--- src/rtl/dtlb_assoc_pkg.sv ---
// Shared constants and types for the data TLB.
// Default widths and boot mappings are common with the itlb.
package dtlb_assoc_pkg;
  localparam int DTLB_VPN_BITS = 9;
  localparam int DTLB_PPN_BITS = 9;
  localparam int DTLB_ENTRIES  = 4;
  localparam logic [8:0] DTLB_RST_VPN0 = 9'h010;
  localparam logic [8:0] DTLB_RST_PPN0 = 9'h000;
  localparam logic [8:0] DTLB_RST_VPN1 = 9'h011;
  localparam logic [8:0] DTLB_RST_PPN1 = 9'h009;

  typedef enum logic {
    S_IDLE,
    S_PEND
  } miss_st_e;
endpackage

--- src/rtl/dtlb_victim_sel.sv ---
// Refill slot choice: lowest invalid entry, else the round-robin victim.
// o_evict flags that a valid entry is about to be replaced.
module dtlb_victim_sel #(
  parameter int NUM_ENTRIES = 4,
  parameter int IDX_BITS    = $clog2(NUM_ENTRIES)
) (
  input  logic [NUM_ENTRIES-1:0] i_valid,
  input  logic [IDX_BITS-1:0]    i_rr_ptr,
  output logic [IDX_BITS-1:0]    o_victim,
  output logic                   o_evict
);
  always_comb begin
    o_evict  = &i_valid;
    o_victim = i_rr_ptr;
    for (int i = NUM_ENTRIES - 1; i >= 0; i--) begin
      if (!i_valid[i]) o_victim = IDX_BITS'(i);
    end
  end
endmodule

--- src/rtl/dtlb_assoc.sv ---
// Fully-associative data TLB: two lookup ports, refill,
// invalidate, flush and a held miss request.
module dtlb_assoc
  import dtlb_assoc_pkg::*;
#(
  parameter int VPN_BITS    = DTLB_VPN_BITS,
  parameter int PPN_BITS    = DTLB_PPN_BITS,
  parameter int NUM_ENTRIES = DTLB_ENTRIES,
  parameter logic [VPN_BITS-1:0] RST_VPN0 = DTLB_RST_VPN0,
  parameter logic [PPN_BITS-1:0] RST_PPN0 = DTLB_RST_PPN0,
  parameter logic [VPN_BITS-1:0] RST_VPN1 = DTLB_RST_VPN1,
  parameter logic [PPN_BITS-1:0] RST_PPN1 = DTLB_RST_PPN1
) (
  input  logic                clk,
  input  logic                reset,
  input  logic                i_is_word_access,
  input  logic [VPN_BITS-1:0] i_vpn0,
  input  logic [VPN_BITS-1:0] i_vpn1,
  output logic [PPN_BITS-1:0] o_ppn0,
  output logic [PPN_BITS-1:0] o_ppn1,
  output logic                o_hit,
  output logic [VPN_BITS-1:0] o_offending_vpn,
  output logic                o_miss_req,
  output logic [VPN_BITS-1:0] o_miss_vpn,
  input  logic                i_wr_en,
  input  logic [VPN_BITS-1:0] i_wr_vpn,
  input  logic [PPN_BITS-1:0] i_wr_ppn,
  input  logic                i_inv_en,
  input  logic [VPN_BITS-1:0] i_inv_vpn,
  input  logic                i_flush
);
  localparam int IDX_BITS = $clog2(NUM_ENTRIES);

  logic [VPN_BITS-1:0]    r_tag [NUM_ENTRIES];
  logic [PPN_BITS-1:0]    r_ppn [NUM_ENTRIES];
  logic [NUM_ENTRIES-1:0] r_valid;
  logic [IDX_BITS-1:0]    r_rr_ptr;
  miss_st_e               r_state;
  miss_st_e               w_state_nxt;
  logic [VPN_BITS-1:0]    r_miss_vpn;
  logic [VPN_BITS-1:0]    w_miss_vpn_nxt;

  logic [NUM_ENTRIES-1:0] w_m0, w_m1, w_wm, w_im;
  logic                   w_hit0, w_hit1, w_wany;
  logic [IDX_BITS-1:0]    w_widx, w_victim, w_wr_idx;
  logic                   w_evict;

  genvar g;
  generate
    for (g = 0; g < NUM_ENTRIES; g++) begin : g_cmp
      assign w_m0[g] = r_valid[g] && (r_tag[g] == i_vpn0);
      assign w_m1[g] = r_valid[g] && (r_tag[g] == i_vpn1);
      assign w_wm[g] = r_valid[g] && (r_tag[g] == i_wr_vpn);
      assign w_im[g] = r_valid[g] && (r_tag[g] == i_inv_vpn);
    end
  endgenerate

  // Descending scan so the lowest matching index wins
  always_comb begin
    o_ppn0 = '0;
    o_ppn1 = '0;
    w_widx = '0;
    for (int i = NUM_ENTRIES - 1; i >= 0; i--) begin
      if (w_m0[i]) o_ppn0 = r_ppn[i];
      if (w_m1[i]) o_ppn1 = r_ppn[i];
      if (w_wm[i]) w_widx = IDX_BITS'(i);
    end
  end

  assign w_hit0 = |w_m0;
  assign w_hit1 = |w_m1;
  assign w_wany = |w_wm;
  assign o_hit  = w_hit0 && (!i_is_word_access || w_hit1);
  assign o_offending_vpn = w_hit0 ? i_vpn1 : i_vpn0;

  dtlb_victim_sel #(
    .NUM_ENTRIES(NUM_ENTRIES),
    .IDX_BITS   (IDX_BITS)
  ) u_vsel (
    .i_valid (r_valid),
    .i_rr_ptr(r_rr_ptr),
    .o_victim(w_victim),
    .o_evict (w_evict)
  );

  assign w_wr_idx = w_wany ? w_widx : w_victim;

  // Write is ordered after invalidate so it wins on the same VPN
  always_ff @(posedge clk) begin
    if (reset) begin
      for (int i = 0; i < NUM_ENTRIES; i++) begin
        r_valid[i] <= 1'b0;
        r_tag[i]   <= '0;
        r_ppn[i]   <= '0;
      end
      r_tag[0]   <= RST_VPN0;
      r_ppn[0]   <= RST_PPN0;
      r_valid[0] <= 1'b1;
      r_tag[1]   <= RST_VPN1;
      r_ppn[1]   <= RST_PPN1;
      r_valid[1] <= 1'b1;
      r_rr_ptr   <= '0;
    end else if (i_flush) begin
      r_valid <= '0;
    end else begin
      if (i_inv_en) r_valid <= r_valid & ~w_im;
      if (i_wr_en) begin
        r_tag[w_wr_idx]   <= i_wr_vpn;
        r_ppn[w_wr_idx]   <= i_wr_ppn;
        r_valid[w_wr_idx] <= 1'b1;
        if (!w_wany && w_evict)
          r_rr_ptr <= r_rr_ptr + IDX_BITS'(1);
      end
    end
  end

  always_ff @(posedge clk) begin
    if (reset) begin
      r_state    <= S_IDLE;
      r_miss_vpn <= '0;
    end else begin
      r_state    <= w_state_nxt;
      r_miss_vpn <= w_miss_vpn_nxt;
    end
  end

  always_comb begin
    w_state_nxt    = r_state;
    w_miss_vpn_nxt = r_miss_vpn;
    unique case (r_state)
      S_IDLE: begin
        if (!i_flush && !o_hit) begin
          w_state_nxt    = S_PEND;
          w_miss_vpn_nxt = o_offending_vpn;
        end
      end
      S_PEND: begin
        if (i_flush || (i_wr_en && i_wr_vpn == r_miss_vpn))
          w_state_nxt = S_IDLE;
      end
      default: w_state_nxt = S_IDLE;
    endcase
  end

  assign o_miss_req = (r_state == S_PEND);
  assign o_miss_vpn = r_miss_vpn;
endmodule

--- config.mk ---
export PLATFORM = ihp-sg13g2
export DESIGN_NAME = dtlb_assoc
export DESIGN_NICKNAME = d
export VERILOG_FILES = /design/src/rtl/dtlb_assoc_pkg.sv /design/src/rtl/dtlb_victim_sel.sv /design/src/rtl/dtlb_assoc.sv
export SDC_FILE = /design/constraint.sdc
export NUM_CORES = 1
export LEC_CHECK = 0
export BUFFER_PORTS_ARGS = -buffer_cell sg13g2_buf_2
export CORE_UTILIZATION = 54
export CTS_CLUSTER_SIZE = 8
export DETAILED_ROUTE_END_ITERATION = 16
export HOLD_SLACK_MARGIN = 0.05
export PLACE_DENSITY = 0.78
export SKIP_LAST_GASP = 1
export SYNTH_ARGS = -nofsm -noshare
export SYNTH_HDL_FRONTEND = slang
export SYNTH_SLANG_ARGS = --single-unit
--- constraint.sdc ---
create_clock -name clk -period 1.5 [get_ports clk]
set_input_delay 0.225 -clock clk [delete_from_list [all_inputs] [get_ports clk]]
set_output_delay 0.225 -clock clk [all_outputs]
set_load 0.03 [all_outputs]
--- ihp-sg13g2_excerpts/config.mk ---
# From ihp-sg13g2/config.mk (excerpt)
# A value set with ?= is a default, which the design's own settings replace.
export DONT_USE_CELLS += \
sg13g2_lgcp_1 \
sg13g2_sighold \
sg13g2_slgcp_1 \
sg13g2_dfrbp_2
export CORE_MARGIN ?= 17.5
export PLACE_DENSITY ?= 0.65
export MIN_ROUTING_LAYER    ?= Metal2
export MAX_ROUTING_LAYER    ?= Metal5
--- ihp-sg13g2_excerpts/tech.lef ---
# From ihp-sg13g2/lef/sg13g2_tech.lef (excerpt)
LAYER Metal2
  TYPE ROUTING ;
  DIRECTION VERTICAL ;
  PITCH 0.48 ;
  WIDTH 0.20 ;
END Metal2
LAYER Metal3
  TYPE ROUTING ;
  DIRECTION HORIZONTAL ;
  PITCH 0.42 ;
  WIDTH 0.20 ;
END Metal3
LAYER Metal4
  TYPE ROUTING ;
  DIRECTION VERTICAL ;
  PITCH 0.48 ;
  WIDTH 0.20 ;
END Metal4
LAYER Metal5
  TYPE ROUTING ;
  DIRECTION HORIZONTAL ;
  PITCH 0.42 ;
  WIDTH 0.20 ;
END Metal5
# From ihp-sg13g2/lef/sg13g2_stdcell.lef (excerpt)
SITE CoreSite
  CLASS CORE ;
  SIZE 0.48 BY 3.78 ;
END CoreSite
--- ihp-sg13g2_excerpts/setRC.tcl ---
# From ihp-sg13g2/setRC.tcl (excerpt)
# kohm/um and pF/um, for estimates until the routed wires are extracted.
set_layer_rc -layer Metal2 -resistance 2.53519E-03 -capacitance 1.69121E-04
set_layer_rc -layer Metal3 -resistance 1.54329E-03 -capacitance 1.82832E-04
set_layer_rc -layer Metal4 -resistance 6.31424E-04 -capacitance 1.66454E-04
set_layer_rc -layer Metal5 -resistance 6.84051E-04 -capacitance 8.57431E-05
set_wire_rc -signal -resistance 2.07259E-03 -capacitance 1.73072E-04
set_wire_rc -clock -resistance 2.48603E-03 -capacitance 1.44812E-04
--- ihp-sg13g2_excerpts/cells.lib ---
/* Excerpt of the cell library that the flow read, with its values unchanged. It holds, for a
   selection of cell families, the type with the most instances after synthesis of the first run.
   Some cells of the worst setup path after layout of the first run are included. Delay tables are
   given for some arcs of that path. The other tables are samples, cut to their first index points.
   Other cells, attributes and tables are omitted. */
/* ihp-sg13g2/lib/sg13g2_stdcell_typ_1p20V_25C.lib */
library (sg13g2_stdcell_typ_1p20V_25C) {
  delay_model : table_lookup;
  capacitive_load_unit (1,pf);
  leakage_power_unit : "1pW";
  time_unit : "1ns";
  voltage_unit : "1V";
  nom_temperature : 25;
  nom_voltage : 1.2;
  operating_conditions (sg13g2_stdcell_typ_1p20V_25C) {
    process : 1;
    temperature : 25;
    voltage : 1.2;
  }
  power_lut_template (POWER_7x7ds1) {
    variable_1 : input_transition_time;
    variable_2 : total_output_net_capacitance;
  }
  lu_table_template (TIMING_DELAY_7x7ds1) {
    variable_1 : input_net_transition;
    variable_2 : total_output_net_capacitance;
  }
  power_lut_template (passive_POWER_7x1ds1) {
    variable_1 : input_transition_time;
  }
  cell (sg13g2_buf_2) {
    area : 9.072;
    cell_leakage_power : 181.545;
    pin (X) {
      direction : "output";
      function : "A";
    }
    pin (A) {
      direction : "input";
      capacitance : 0.00261926;
    }
  }
  cell (sg13g2_buf_8) {
    area : 23.5872;
    pin (X) {
      direction : "output";
      function : "A";
      timing () {
        related_pin : "A";
        timing_sense : positive_unate;
        timing_type : combinational;
        cell_rise (TIMING_DELAY_7x7ds1) {
          index_1 ("0.0186, 0.0966, 0.174, 0.3294, 0.6408, 1.263, 2.5074");
          index_2 ("0.001, 0.1872, 0.312, 0.5184, 0.864, 1.44, 2.4");
          values ( \
            "0.0558704, 0.128711, 0.172578, 0.244419, 0.365035, 0.565099, 0.898737", \
            "0.0936785, 0.167695, 0.211413, 0.283443, 0.403843, 0.604508, 0.938082", \
            "0.118276, 0.194256, 0.23788, 0.309986, 0.430223, 0.630608, 0.964049", \
            "0.153844, 0.234287, 0.277558, 0.348997, 0.468887, 0.668695, 1.00243", \
            "0.202884, 0.292883, 0.335451, 0.406911, 0.526009, 0.725633, 1.05896", \
            "0.269509, 0.377137, 0.419155, 0.489546, 0.608051, 0.806617, 1.13888", \
            "0.359444, 0.487487, 0.536873, 0.606497, 0.725066, 0.923544, 1.25452" \
          );
        }
      }
    }
    pin (A) {
      direction : "input";
      capacitance : 0.00856578;
    }
  }
  cell (sg13g2_dfrbpq_1) {
    area : 48.9888;
    cell_leakage_power : 510.516;
    pin (Q) {
      direction : "output";
      function : "IQ";
    }
    pin (CLK) {
      direction : "input";
      capacitance : 0.00276968;
      internal_power () {
        rise_power (passive_POWER_7x1ds1) {
          index_1 ("0.0186, 0.0966");
          values ( \
            "0.0110468, 0.0106605" \
          );
        }
      }
    }
    pin (D) {
      direction : "input";
      capacitance : 0.00141962;
    }
    pin (RESET_B) {
      direction : "input";
      capacitance : 0.00508666;
    }
    ff (IQ,IQN) {
      clear : "RESET_B'";
      clocked_on : "CLK";
      next_state : "D";
    }
  }
  cell (sg13g2_inv_1) {
    area : 5.4432;
    cell_leakage_power : 63.0032;
    pin (Y) {
      direction : "output";
      function : "!(A)";
    }
    pin (A) {
      direction : "input";
      capacitance : 0.00286745;
    }
  }
  cell (sg13g2_mux2_1) {
    area : 18.144;
    cell_leakage_power : 246.339;
    pin (X) {
      direction : "output";
      function : "(!S*A0)+(S*A1)";
    }
    pin (A0) {
      direction : "input";
      capacitance : 0.00278055;
    }
    pin (A1) {
      direction : "input";
      capacitance : 0.00288461;
    }
    pin (S) {
      direction : "input";
      capacitance : 0.00505031;
    }
  }
  cell (sg13g2_nand4_1) {
    area : 10.8864;
    pin (Y) {
      direction : "output";
      function : "!(A*B*C*D)";
      timing () {
        related_pin : "B";
        timing_sense : negative_unate;
        timing_type : combinational;
        cell_fall (TIMING_DELAY_7x7ds1) {
          index_1 ("0.0186, 0.0966, 0.174, 0.3294, 0.6408, 1.263, 2.5074");
          index_2 ("0.001, 0.0234, 0.039, 0.0648, 0.108, 0.18, 0.3");
          values ( \
            "0.0712232, 0.249198, 0.371532, 0.573904, 0.912287, 1.4768, 2.41725", \
            "0.0971045, 0.281225, 0.404159, 0.607289, 0.945852, 1.51009, 2.45048", \
            "0.115536, 0.311595, 0.435433, 0.638403, 0.97753, 1.54208, 2.48256", \
            "0.142168, 0.366828, 0.495835, 0.701153, 1.0408, 1.60588, 2.54714", \
            "0.179651, 0.458491, 0.602686, 0.821321, 1.16821, 1.73442, 2.67545", \
            "0.235331, 0.597597, 0.774187, 1.02576, 1.4034, 1.98936, 2.93715", \
            "0.322433, 0.80121, 1.02814, 1.34115, 1.78887, 2.44142, 3.4374" \
          );
        }
      }
    }
    pin (A) {
      direction : "input";
      capacitance : 0.00287103;
    }
    pin (B) {
      direction : "input";
      capacitance : 0.00301034;
    }
    pin (C) {
      direction : "input";
      capacitance : 0.00302907;
    }
    pin (D) {
      direction : "input";
      capacitance : 0.00299934;
    }
  }
  cell (sg13g2_xor2_1) {
    area : 14.5152;
    cell_leakage_power : 184.817;
    pin (X) {
      direction : "output";
      function : "(A^B)";
      internal_power () {
        related_pin : "B";
        rise_power (POWER_7x7ds1) {
          index_1 ("0.0186, 0.0966, 0.174");
          index_2 ("0.001, 0.0234");
          values ( \
            "0.00742155, 0.00698425", \
            "0.00669373, 0.00663575", \
            "0.00653117, 0.00655329" \
          );
        }
      }
    }
    pin (A) {
      direction : "input";
      capacitance : 0.00574527;
    }
    pin (B) {
      direction : "input";
      capacitance : 0.00513561;
    }
  }
}
---- Word level (Yosys, flattened, before mapping) ----
Memory sizes are Yosys's and may differ from the RTL's.
Index checks and enable logic that the tools add are counted.
storage, ports and cells
  flip-flop bits (word level) ............. 16
  memory bits (writable) .................. 72
  output and inout bits ................... 38
  logic and storage cells ................. 116
  memories ................................ 2
memories
  name   words  bits a word  rd ports  clocked after memory_dff  wr ports  line              source
  r_ppn  4      9            4         0                         4         dtlb_assoc.sv:35  logic [PPN_BITS-1:0] r_ppn [NUM_ENTRIES];
  r_tag  4      9            4         0                         4         dtlb_assoc.sv:34  logic [VPN_BITS-1:0] r_tag [NUM_ENTRIES];
cells by class
  add/sub/neg operators ................... 1
  magnitude comparators ................... 2
  eq/ne operators ......................... 17
  mux-type cells .......................... 44
  bitwise logic cells ..................... 9
  reductions and logical operators ........ 36
operators by type and width
  operator                                                           number
  equality test 9 bit                                                17
  two-way mux 9 bit                                                  15
  two-way mux 2 bit                                                  12
  logical AND 1 bit                                                  21
  OR reduction 9 bit                                                 2
  two-way mux 4 bit                                                  4
  OR reduction 4 bit                                                 3
  two-way mux 1 bit                                                  11
  AND 4 bit                                                          1
  zero test 1 bit                                                    4
  inverter 4 bit                                                     1
  OR 1 bit                                                           4
  OR 4 bit                                                           1
  AND reduction 4 bit                                                1
  < comparator 2 x 3 -> 1 bit, second input constant                 1
  AND reduction 3 bit                                                1
  adder 2 x 1 -> 2 bit, second input constant                        1
  demux 1 bit (select 2 bit)                                         1
  greater-or-equal comparator 2 x 1 -> 1 bit, second input constant  1
  logical OR 1 bit                                                   2
  inverter 1 bit                                                     2
  case mux 1 bit (2 select lines)                                    1
  AND reduction 2 bit                                                1
  OR reduction 2 bit                                                 1

---- Logic depth before layout (Yosys ltp) ----
Gate-level depths: netlist of the first run.
An unclocked memory read counts as a cell.
  depth in word-level cells ............... 15
  mapped depth ............................ 11
  gate-level depth less buffers ........... 7

---- Hierarchy ----
Synthesis of the first run repeated with hierarchy kept, for this count alone.
unflattened totals
  cell total of the unflattened synthesis .. 773
  area total of the unflattened synthesis .. 12951.0 um^2
modules (own cells, without submodules)
  module           instances  cells each  area an instance (um^2)  sequential area each (um^2)
  dtlb_assoc       1          767         12876.6                  4311.0
  dtlb_victim_sel  1          6           74.4                     0.0

---- Least setup slack after synthesis of the first run ----
No wires, ideal clock.
  path kind ............................... input port to output port
  start point ............................. in i_vpn0[5]
  end point ............................... out o_offending_vpn[0]
  arrival time ............................ 1.397 ns
  data required time ...................... 1.275 ns
  slack ................................... -0.122 ns
  stages on the path ...................... 8
  path buffers ............................ 3
  path through ............................ buf_2 xnor2_1 nand4_1 nor4_1 nor4_2 buf_1 buf_2 o21ai_1
on the way
  cells in the longest elaborated chain, start to end .. 4
ends and longest elaborated chain
  element               line              source
  start, declared       dtlb_assoc.sv:17  input logic [VPN_BITS-1:0] i_vpn0,
  equality test 9 bit   dtlb_assoc.sv:51  assign w_m0[g] = r_valid[g] && (r_tag[g] == i_vpn0);
  logical AND 1 bit     dtlb_assoc.sv:51
  OR reduction 4 bit *  dtlb_assoc.sv:70  assign w_hit0 = |w_m0;
  two-way mux 9 bit *   dtlb_assoc.sv:74  assign o_offending_vpn = w_hit0 ? i_vpn1 : i_vpn0;
  end, declared         dtlb_assoc.sv:22  output logic [VPN_BITS-1:0] o_offending_vpn,
Mark *: on every way between the ends. The rest lies on a longest branch, timed or not.

---- Use of the excerpt's cells after synthesis of the first run ----
cells by type
  cell              number  area of all instances (um^2)
  xor2_1            99      1437.0
  dfrbpq_1          88      4311.0
  mux2_1            72      1306.4
  inv_1             57      310.3
  buf_2             54      489.9
  nand4_1           19      206.8
  buf_8             11      259.5
  other types (26)  373     4172.6
  total             773     12493.4

---- Cell delays on the worst setup path of the routed design of the first run ----
Extracted parasitics: loads include the wires, and delays are computed at the effective capacitance, not at the whole load.
launch
  path kind ............................... flip-flop to output port
  clock arrival at the launching flip-flop .. 0.3127 ns
arcs
  cell      pins      edge in and out  wire delay to the input (ns)  input transition (ns)  load capacitance (pF)  arc delay (ns)
  dfrbpq_2  CLK to Q  rise to rise     0.0000                        0.0290                 0.0405                 0.2335
  xnor2_1   A to Y    rise to rise     0.0014                        0.0923                 0.0050                 0.1146
  nand4_1   B to Y    rise to fall     0.0000                        0.0780                 0.0046                 0.1207
  buf_2     A to X    fall to fall     0.0000                        0.0934                 0.0136                 0.1130
  nor3_2    A to Y    fall to rise     0.0003                        0.0348                 0.0055                 0.0951
  buf_2     A to X    rise to rise     0.0000                        0.0838                 0.0176                 0.1130
  buf_8     A to X    rise to rise     0.0002                        0.0478                 0.0692                 0.0955
  mux2_1    S to X    rise to fall     0.0021                        0.0472                 0.0037                 0.1588
  mux2_1    A0 to X   fall to fall     0.0000                        0.0373                 0.0073                 0.1258
  a22oi_1   B2 to Y   fall to rise     0.0001                        0.0466                 0.0122                 0.1266
  inv_2     A to Y    rise to fall     0.0002                        0.1378                 0.0105                 0.0587
  buf_4     A to X    fall to fall     0.0002                        0.0402                 0.0396                 0.0990
end of the path
  arrival time ............................ 1.7731 ns
  data required time ...................... 1.2750 ns
  slack ................................... -0.4981 ns

==> flow_summary.toml, run 1 <==
[critical_path]
r2r_cells = 15
critPathKind = "register to output port"
crit_path_start_kind = "register"
r2r-start = "r_tag[3][2]"
cp.required_ps = 1270
end_kind = "output port"
rrSetupSlack_ps = -360
rr_endpoint = "o_miss_vpn[6]"
crit_fanout = 7
cp.arrival_ps = 1770

[place]
dp_hpwl_mm = 23.07
routabilityCongestion = 0.5463
place_area_sq_um = 14730
post-place-ws_ps = -300.3
numPortBuffers = 88

[sta]
fin_ws_ps = -498.1
timing.final.max_slew_violations = 0
fmax_mhz = 500.5
report.final.hold_viol_count = 0
clock_skew_ps = 20.96
hold_ws_ps = 126.5
rsz0062_at_grt = "true"
period_minus_slack_ps = 1998
worstMarginPinSlew_ps = 282.1
drv_fanout = 1
max-slew-margin-rel_pct = 88.75
min_period_over_period_pct = 133.2
setup_viol = 116

[min_path]
holdPathEnd = "r_ppn[1][2]"
hold_class = "primary input to register"
whs_path_depth = 2
min_from = "i_wr_ppn[2]"

[die]
fp.dieArea_sq_um = 35010
coreArea_sq_um = 22360
die_h_um = 187.1
num_tap_cells = 0
rows = 39
die_x_um = 187.1
pin_count = 89
initial_core_util_pct = 55.87

[logic_synthesis]
synthTopCellsByArea = "dfrbpq_1 (35%), xor2_1 (12%), mux2_1 (10%)"
synthCells = 773
synth.top_cell.area_share_pct = 34.51
yosysTopAreaCell = "dfrbpq_1"
ys_types = 33
seq_area_frac_synth_pct = 34.51
synthesis.area_sq_um = 12490
avgSynthCellArea_sq_um = 16.16
synthFlopType = "dfrbpq_1"
ys_seq_elements = 88
yosys_warnings = 1

[power]
p_per_area_nw_per_um2 = 389.3
p_total_mw = 6.579
p_leak_nw = 508.7
ir_worst_vdd_uv = 3311

[global_route]
grt_use_total_pct = 12.33
grt_start_max_net_pins = 17
antenna_found_initial = 0
grt_pass1_wl_mm = 47.57
overflow = 0
grt_pass1_vias = 6477

[layout]
final_nets = 1182
finalInstanceArea_sq_um = 16900
n_antenna_cell = 0
fillers = 837
drive_gt1_share_pct = 26.91
syn_to_final_growth_pct = 35.27

[drt]
wire_per_inst_um = 30.64
first_pass_iters = 5
top_layer_used = "Metal5"
drc = 0
vias = 7104
metal3_length_mm = 14.43
drt_iter0_drc = 670
wl_metal2_mm = 16.74
viasPerCell = 6.248
dr_wl_metal4_mm = 3.464
wirelength_mm = 34.84
detail-route-antenna-nets = 0

[run]
cap_violations = 0

[run_status]
violations = "fanout limit, setup timing"
status = "finished with violations"

[clocking]
cts_buffers = 17
clk_pin_slew_worst_paths_ps = 30
cts-root-buf = "buf_8"
clockBufferDepth = 2
cts_tree = "done"
cts.sinks = 88
insertion_delay_ps = 310
hold_buffers = 0
htreeDepth = 4
layout by cell type (no fill, tap or decap), types with 21 or more instances in the layout:
master / synthesis / final
inv_1: 57 / 56
o21ai_1: 30 / 30
nand2_1: 48 / 41
tiehi: 1 / 88
buf_2: 54 / 113
xor2_1: 99 / 99
dfrbpq_2: 0 / 28
a21o_1: 32 / 32
buf_16: 3 / 21
mux2_1: 72 / 63
buf_4: 16 / 21
buf_8: 11 / 45
nor2b_1: 39 / 39
buf_1: 16 / 169
xnor2_1: 56 / 56
dfrbpq_1: 88 / 60
through the flow:
| stage | setup TNS, ps | instances | util (%) |
|---|---|---|---|
| floorplan | -520.1 | 860 | - |
| global placement | -22460 | 1055 | 65.86 |
| detailed placement | -24270 | 1055 | 65.86 |
| CTS | -20250 | 1113 | 73.00 |
| global route | -54790 | 1137 | 75.58 |
| finish | -38570 | 1137 | 75.58 |
layer usage:
layer	up-vias	GRT usage, %
Metal1	3257	-
Metal2	3307	30.84
Metal3	519	18.91
Metal4	21	0.9240
Metal5	-	0
worst max-delay path, stage by stage, from the launching register on:
cell and delay [ps]:
dfrbpq_2 230, xnor2_1 110, nand4_1 120, buf_2 110
nor3_2 100, buf_2 110, buf_8 100, mux2_1 160
mux2_1 130, a22oi_1 130, inv_2 60, buf_4 100
power breakdown:
part	total (mW)	switching (mW)	internal (mW)
logic	0.828	0.456	0.372
registers	3.33	0.0655	3.26
clock network	2.42	0.807	1.61
layout make-up:
type / count / area [sq um] / area share [%]
inverters: 57 / 326.6 / 1.932
flip-flops and latches: 88 / 4362 / 25.81
clock inverters: 8 / 43.55 / 0.2576
tie cells: 88 / 638.7 / 3.779
clock buffers: 17 / 749.3 / 4.434
multi-input cells: 527 / 6960 / 41.18
repair buffers: 352 / 3821 / 22.61
state kept, by name, indices dropped and copies added (netlist names):
name,cells
o_miss_vpn,9
r_rr_ptr,2
r_valid,4
o_miss_req,1
r_ppn,36
r_tag,36
Yosys cell counts, drive strengths merged, types with 2 or more instances:
master	instances
a21o	32
xnor2	56
nand2	48
xor2	99
a221oi	10
and3	2
buf	100
or4	2
nor4	32
inv	57
mux2	72
and4	5
a21oi	18
a22oi	15
nor2b	39
o21ai	30
nand4	19
nand3	7
nor2	10
and2	6
nand3b	3
dfrbpq	88
nor3	21
logic make-up after synthesis:
logic type	synth area share, %
buffers and inverters	12.36
other	0.05809
XOR/XNOR	18.01
AND/OR/NAND/NOR	15.37
flip-flops	34.51
AO/OA/AOI/OAI	9.247
multiplexers	10.46
worst max path at each step:
stage / from / cells past startpoint / end / slack, ps
4_1_cts: r_tag[2][2] / 10 / o_ppn0[3] / -440
6_report: r_tag[2][3] / 11 / o_ppn0[2] / -500
3_5_place_dp: i_vpn0[6] / 11 / o_ppn0[3] / -300
3_3_place_gp: i_vpn0[6] / 11 / o_ppn0[3] / -300
2_1_floorplan: i_wr_vpn[0] / 11 / r_ppn[2][0] / -40
5_1_grt: r_tag[2][6] / 11 / o_ppn0[2] / -620
repair_timing:
action,CTS,global route
setup endpoints to repair,114,115
resized for setup,99,69
setup buffers,34,27
pin swaps,32,50
No activity file was read; power rests on OpenSTA's default activity.
==> run 2, diff against run 1 <==
- CORE_MARGIN: default -> 22
==> run 2 against run 1 <==
Net effect:
- the flow still finishes with violations (fanout limit, setup timing)
- clock-buffer cell count unchanged
- fmax is 0.95% higher
- final area down 1.6%
- sequential share of layout area is 0.43 points higher
- sequential cell count unchanged
- critical path type unchanged
- largest cell class unchanged
- largest power group unchanged
==> flow_summary.toml, run 2 (same netlist as run 1, synthesis figures left out) <==
[run_status]
status = "finished with violations"
violations = "fanout limit, setup timing"

[layout]
drive_gt1_share_pct = 24.62
finalInstanceArea_sq_um = 16620
final_nets = 1178
syn_to_final_growth_pct = 33.05
final_common_cell = "buf_1"
n_antenna_cell = 0
fillers = 910
layout_common_cells = "buf_1 (173), buf_2 (109), xor2_1 (99), tiehi (88), mux2_1 (63)"
fin_util_pct = 72.48

[drt]
viasPerCell = 6.161
wire_per_inst_um = 30.68
drt_iter0_drc = 676
first_pass_iters = 4
wl_metal2_mm = 16.74
metal3_length_mm = 14.62
wirelength_mm = 34.76
drc = 0
top_layer_used = "Metal5"
vias = 6980
detail-route-antenna-nets = 0
dr_wl_metal4_mm = 3.335

[critical_path]
crit_path_start_kind = "register"
slowest_stage = "dfrbpq_2"
crit_fanout = 8
cp.arrival_ps = 1750
max_stage_delay_ps = 220
cp_cell_sequence = "buf_1 -> buf_8 -> xnor2_1 -> nand4_1 -> nor4_2 -> buf_2 -> nor3_2 -> nor2_2 -> buf_8 -> a22oi_1 -> inv_2 -> buf_4"
critPathKind = "register to output port"
r2r-start = "r_tag[1][4]"
end_kind = "output port"
cpMostUsedCell = "buf_8"
cp-startpoint = "r_tag[3][8]"
cp.required_ps = 1270

[clocking]
insertion_delay_ps = 310
cts-root-buf = "buf_8"
htreeDepth = 4
clk_pin_slew_worst_paths_ps = 30
clockBufferDepth = 2
cts_tree = "done"
cts.sinks = 88
cts_buffers = 17
hold_buffers = 0

[sta]
worstMarginPinSlew_ps = 293.6
period_minus_slack_ps = 1979
rsz0062_at_grt = "true"
fmax_mhz = 505.2
min_period_over_period_pct = 132.0
drv_fanout = 1
setup_viol = 114
report.final.hold_viol_count = 0
max-slew-margin-rel_pct = 88.29
clock_skew_ps = 12.81
fin_ws_ps = -479.3
timing.final.max_slew_violations = 0

[global_route]
grt_use_total_pct = 11.29
grt_pass1_wl_mm = 48.93
antenna_found_initial = 0
overflow = 0
grt_pass1_vias = 6666
grt_start_max_net_pins = 17

[die]
initial_core_util_pct = 54.48
rows = 40
fp.dieArea_sq_um = 38460
coreArea_sq_um = 22930
pin_count = 89
die_x_um = 196.1
num_tap_cells = 0
die_h_um = 196.1

[run]
cap_violations = 0

[power]
sw_frac_of_total_pct = 19.90
netSwitchingPower_mw = 1.302
combPwrFrac_pct = 12.4
p_per_area_nw_per_um2 = 393.4
ir_worst_vdd_uv = 7449
clkPwrFrac_pct = 36.7
p_leak_nw = 552.8
intPower_mw = 5.238
seqPwrFrac_pct = 50.9

[place]
dp_hpwl_mm = 23.93
numPortBuffers = 88
routabilityCongestion = 0.5777
place_area_sq_um = 14830

[min_path]
min_from = "reset"
hold_class = "primary input to register"
## run 2: changes by cell type in the layout (fill, tap and decap cells not counted), moves of 4 or more
cell    delta
buf_1      +4
buf_2      -4
buf_4      -4
nor3_1    +14
nor3_2    -14
## run 2: area by class of cell
cell class	count	area [sq um]	area share (%)
inverters	57	326.6	1.965
multi-input cells	527	6813	40.98
clock buffers	17	749.3	4.508
clock inverters	8	43.55	0.2620
repair buffers	348	3690	22.20
tie cells	88	638.7	3.842
flip-flops and latches	88	4362	26.24
## run 2: power by group through the flow
stage                     clock, mW  combinational [mW]  sequential, mW
after floorplan                   0               0.497            3.33
after CTS                      2.40               0.754            3.32
after global placement            0               0.705            3.35
after detailed placement          0               0.720            3.35
after global routing           2.50               0.861            3.33
final                          2.40               0.811            3.33
## run 2: path summary, 6_finish.rpt
check / endpoint / slack, ps / cells after the start
max: o_ppn0[6] / -480 / 12
min: r_rr_ptr[0] / 110 / 2
max reg2reg: r_tag[0][8] / -400 / 11
min reg2reg: r_valid[0] / 330 / 2
## run 2: through the flow
stage          instances  total power [mW]  worst slack [ps]  hold slack (ps)  TNS, ps
5_1_grt             1133             6.697            -569.4            94.21   -42670
4_1_cts             1122             6.483            -434.5            102.3   -20550
3_5_place_dp        1063             4.067            -302.1            298.3   -24620
3_3_place_gp        1063             4.051            -287.5            295.6   -22280
6_report            1133             6.540            -479.3            113.3   -34040
2_1_floorplan        860             3.823            -36.84            273.3   -520.1
## run 2: timing repair
action,in CTS,in global routing
setup buffers,35,12
setup endpoints to repair,113,114
pin swaps,34,39
gates resized for setup,99,28
## run 2: routing by layer
layer   up-vias  global-route usage (%)
Metal5        -                       0
Metal4        6                   1.098
Metal3      461                   17.44
Metal2     3261                   27.94
Metal1     3252                       -
## run 2: critical path, delay by kind of cell (launching register included)
kind            cells  cell delay [ps]
simple gates        4              450
compound gates      1               90
xor+xnor            1              100
buf+inv             6              580
flops               1              220
==> run 3, diff against run 2 <==
- CORE_UTILIZATION: 54 -> 60
- PLACE_DENSITY: 0.78 -> 0.83
- clock period: 1.5 -> 2.5 ns (I/O delays scaled with it)
==> run 3 against run 2 <==
Net effect:
- the flow finishes with violations (fanout limit)
- sequential cell count unchanged
- setup slack better by 570 ps
- clock skew down 2.2 ps
- sequential power down 40%
- first-iteration DRC count down 36%
- register-to-register slack better by 960 ps
- cell count down 18%
- clock power down 40%
- worst hold slack better by 180 ps
- via count down 16%
- combinational power down 55%
- largest cell class unchanged
==> flow_summary.toml, run 3 (same netlist as run 1, synthesis figures left out) <==
[layout]
instances_no_fill = 927
fillers = 955
layout_common_cells = "xor2_1 (99), buf_2 (94), dfrbpq_1 (88), tiehi (88), mux2_1 (72)"
final_common_cell = "xor2_1"
drive_gt1_share_pct = 13.70
final_nets = 972
syn_to_final_growth_pct = 11.39
n_antenna_cell = 0

[sta]
clock_skew_ps = 10.65
worstMarginPinSlew_ps = 418.1
fmax_mhz = 415.2
rsz0062_at_grt = "false"
hold_ws_ps = 289.6
period_minus_slack_ps = 2408
drv_fanout = 1
max-slew-margin-rel_pct = 83.33
min_period_over_period_pct = 96.33
setup_viol = 0
report.final.hold_viol_count = 0
timing.final.max_slew_violations = 0
fin_tns_setup_ps = 0

[clocking]
cts-root-buf = "buf_8"
clockBufferDepth = 2
clk_pin_slew_worst_paths_ps = 30
cts_tree = "done"
cts_setup_buffers = 0
htreeDepth = 4
insertion_delay_ps = 300
cts.sinks = 88
hold_buffers = 0
cts_buffers = 17

[die]
initial_core_util_pct = 62.04
die_x_um = 188.3
fp.dieArea_sq_um = 35460
num_tap_cells = 0
pin_count = 89
die_h_um = 188.3
rows = 37
coreArea_sq_um = 20140

[run_status]
violations = "fanout limit"
status = "finished with violations"

[global_route]
grt_pass1_wl_mm = 43.01
overflow = 0
antenna_found_initial = 0
grt_start_max_net_pins = 17
grt_pass1_vias = 5857
grt_use_total_pct = 10.63

[power]
ir_worst_vdd_uv = 5339
sw_frac_of_total_pct = 19.23
netSwitchingPower_mw = 0.7311
combPwrFrac_pct = 9.7
p_per_area_nw_per_um2 = 273.3
clkPwrFrac_pct = 37.8
p_total_mw = 3.803
intPower_mw = 3.071
seqPwrFrac_pct = 52.6
p_leak_nw = 470.7

[place]
dp.cells = 902
routabilityCongestion = 0.5711
numPortBuffers = 88
dp_hpwl_mm = 21.84

[drt]
viasPerCell = 6.288
detail-route-antenna-nets = 0
metal3_length_mm = 12.86
dr_wl_metal4_mm = 2.026
drt_iter0_drc = 434
first_pass_iters = 5
wire_per_inst_um = 30.75
drc = 0
wirelength_mm = 28.50
vias = 5829
wl_metal2_mm = 13.58

[critical_path]
end_kind = "output port"
crit_fanout = 8
cp.required_ps = 2120
crit_path_start_kind = "register"
critPathKind = "register to output port"
cp.arrival_ps = 2030

[run]
cap_violations = 0

[min_path]
hold_class = "primary input to register"
## run 3: cell types whose count changed in the layout (fill, tap and decap cells not counted), sizes merged
| cell | change |
|---|---|
| buf | -206 |
## run 3: path summary, 6_finish.rpt
path	start	end	slack (ps)	cells after the start
worst max register to register	r_tag[3][7]	r_ppn[3][3]	560	8
worst min register to register	r_valid[0]	r_valid[0]	320	2
worst max-delay path	r_tag[2][1]	o_ppn0[0]	90	9
worst min-delay path	i_wr_ppn[0]	r_ppn[1][0]	290	3
## run 3: cell type report
type / count / area, sq um / area share, %
clock inverter: 8 / 43.55 / 0.3129
timing repair buffer: 142 / 1232 / 8.853
tie: 88 / 638.7 / 4.589
sequential: 88 / 4311 / 30.98
multi-input combinational: 527 / 6632 / 47.65
clock buffer: 17 / 749.3 / 5.385
inverter: 57 / 310.3 / 2.229
## run 3: timing repair
item | 4_1_cts | 5_1_grt
setup endpoints to repair | 0 | 9
endpoints found under the hold margin | 0 | 0
gates resized for setup | 0 | 2
## run 3: critical path, stage by stage (launching register included)
cell and delay [ps]:
dfrbpq_1 280, xnor2_1 140, nand4_1 180, nor3_1 320, buf_2 260, mux2_1 200, mux2_1 110, a22oi_1 80
inv_1 50, buf_2 110
## run 3: stage by stage
stage | cell area, sq um | util, % | setup WS, ps
after floorplan | 13130 | - | 578.5
after global placement | 13120 | 65.14 | 293.9
after detailed placement | 13120 | 65.14 | 231.8
after CTS | 13910 | 69.08 | 109.8
after global routing | 13920 | 69.10 | 4.089
final | 13920 | 69.10 | 91.70
## run 3: power groups by stage
stage          Clock [mW]  Combinational, mW  Sequential (mW)
2_1_floorplan           0              0.291             2.00
5_1_grt              1.50              0.395             2.00
4_1_cts              1.45              0.358             2.00
3_3_place_gp            0              0.347             2.01
3_5_place_dp            0              0.355             2.01
6_report             1.44              0.368             2.00
## run 3: routing by layer
| layer | global-route usage, % | share of wire, % | up-vias |
|---|---|---|---|
| Metal3 | 17.14 | 45 | 276 |
| Metal1 | - | - | 2848 |
| Metal4 | 0.7884 | 7.1 | 8 |
| Metal5 | 0 | 0.13 | - |
| Metal2 | 25.63 | 48 | 2697 |
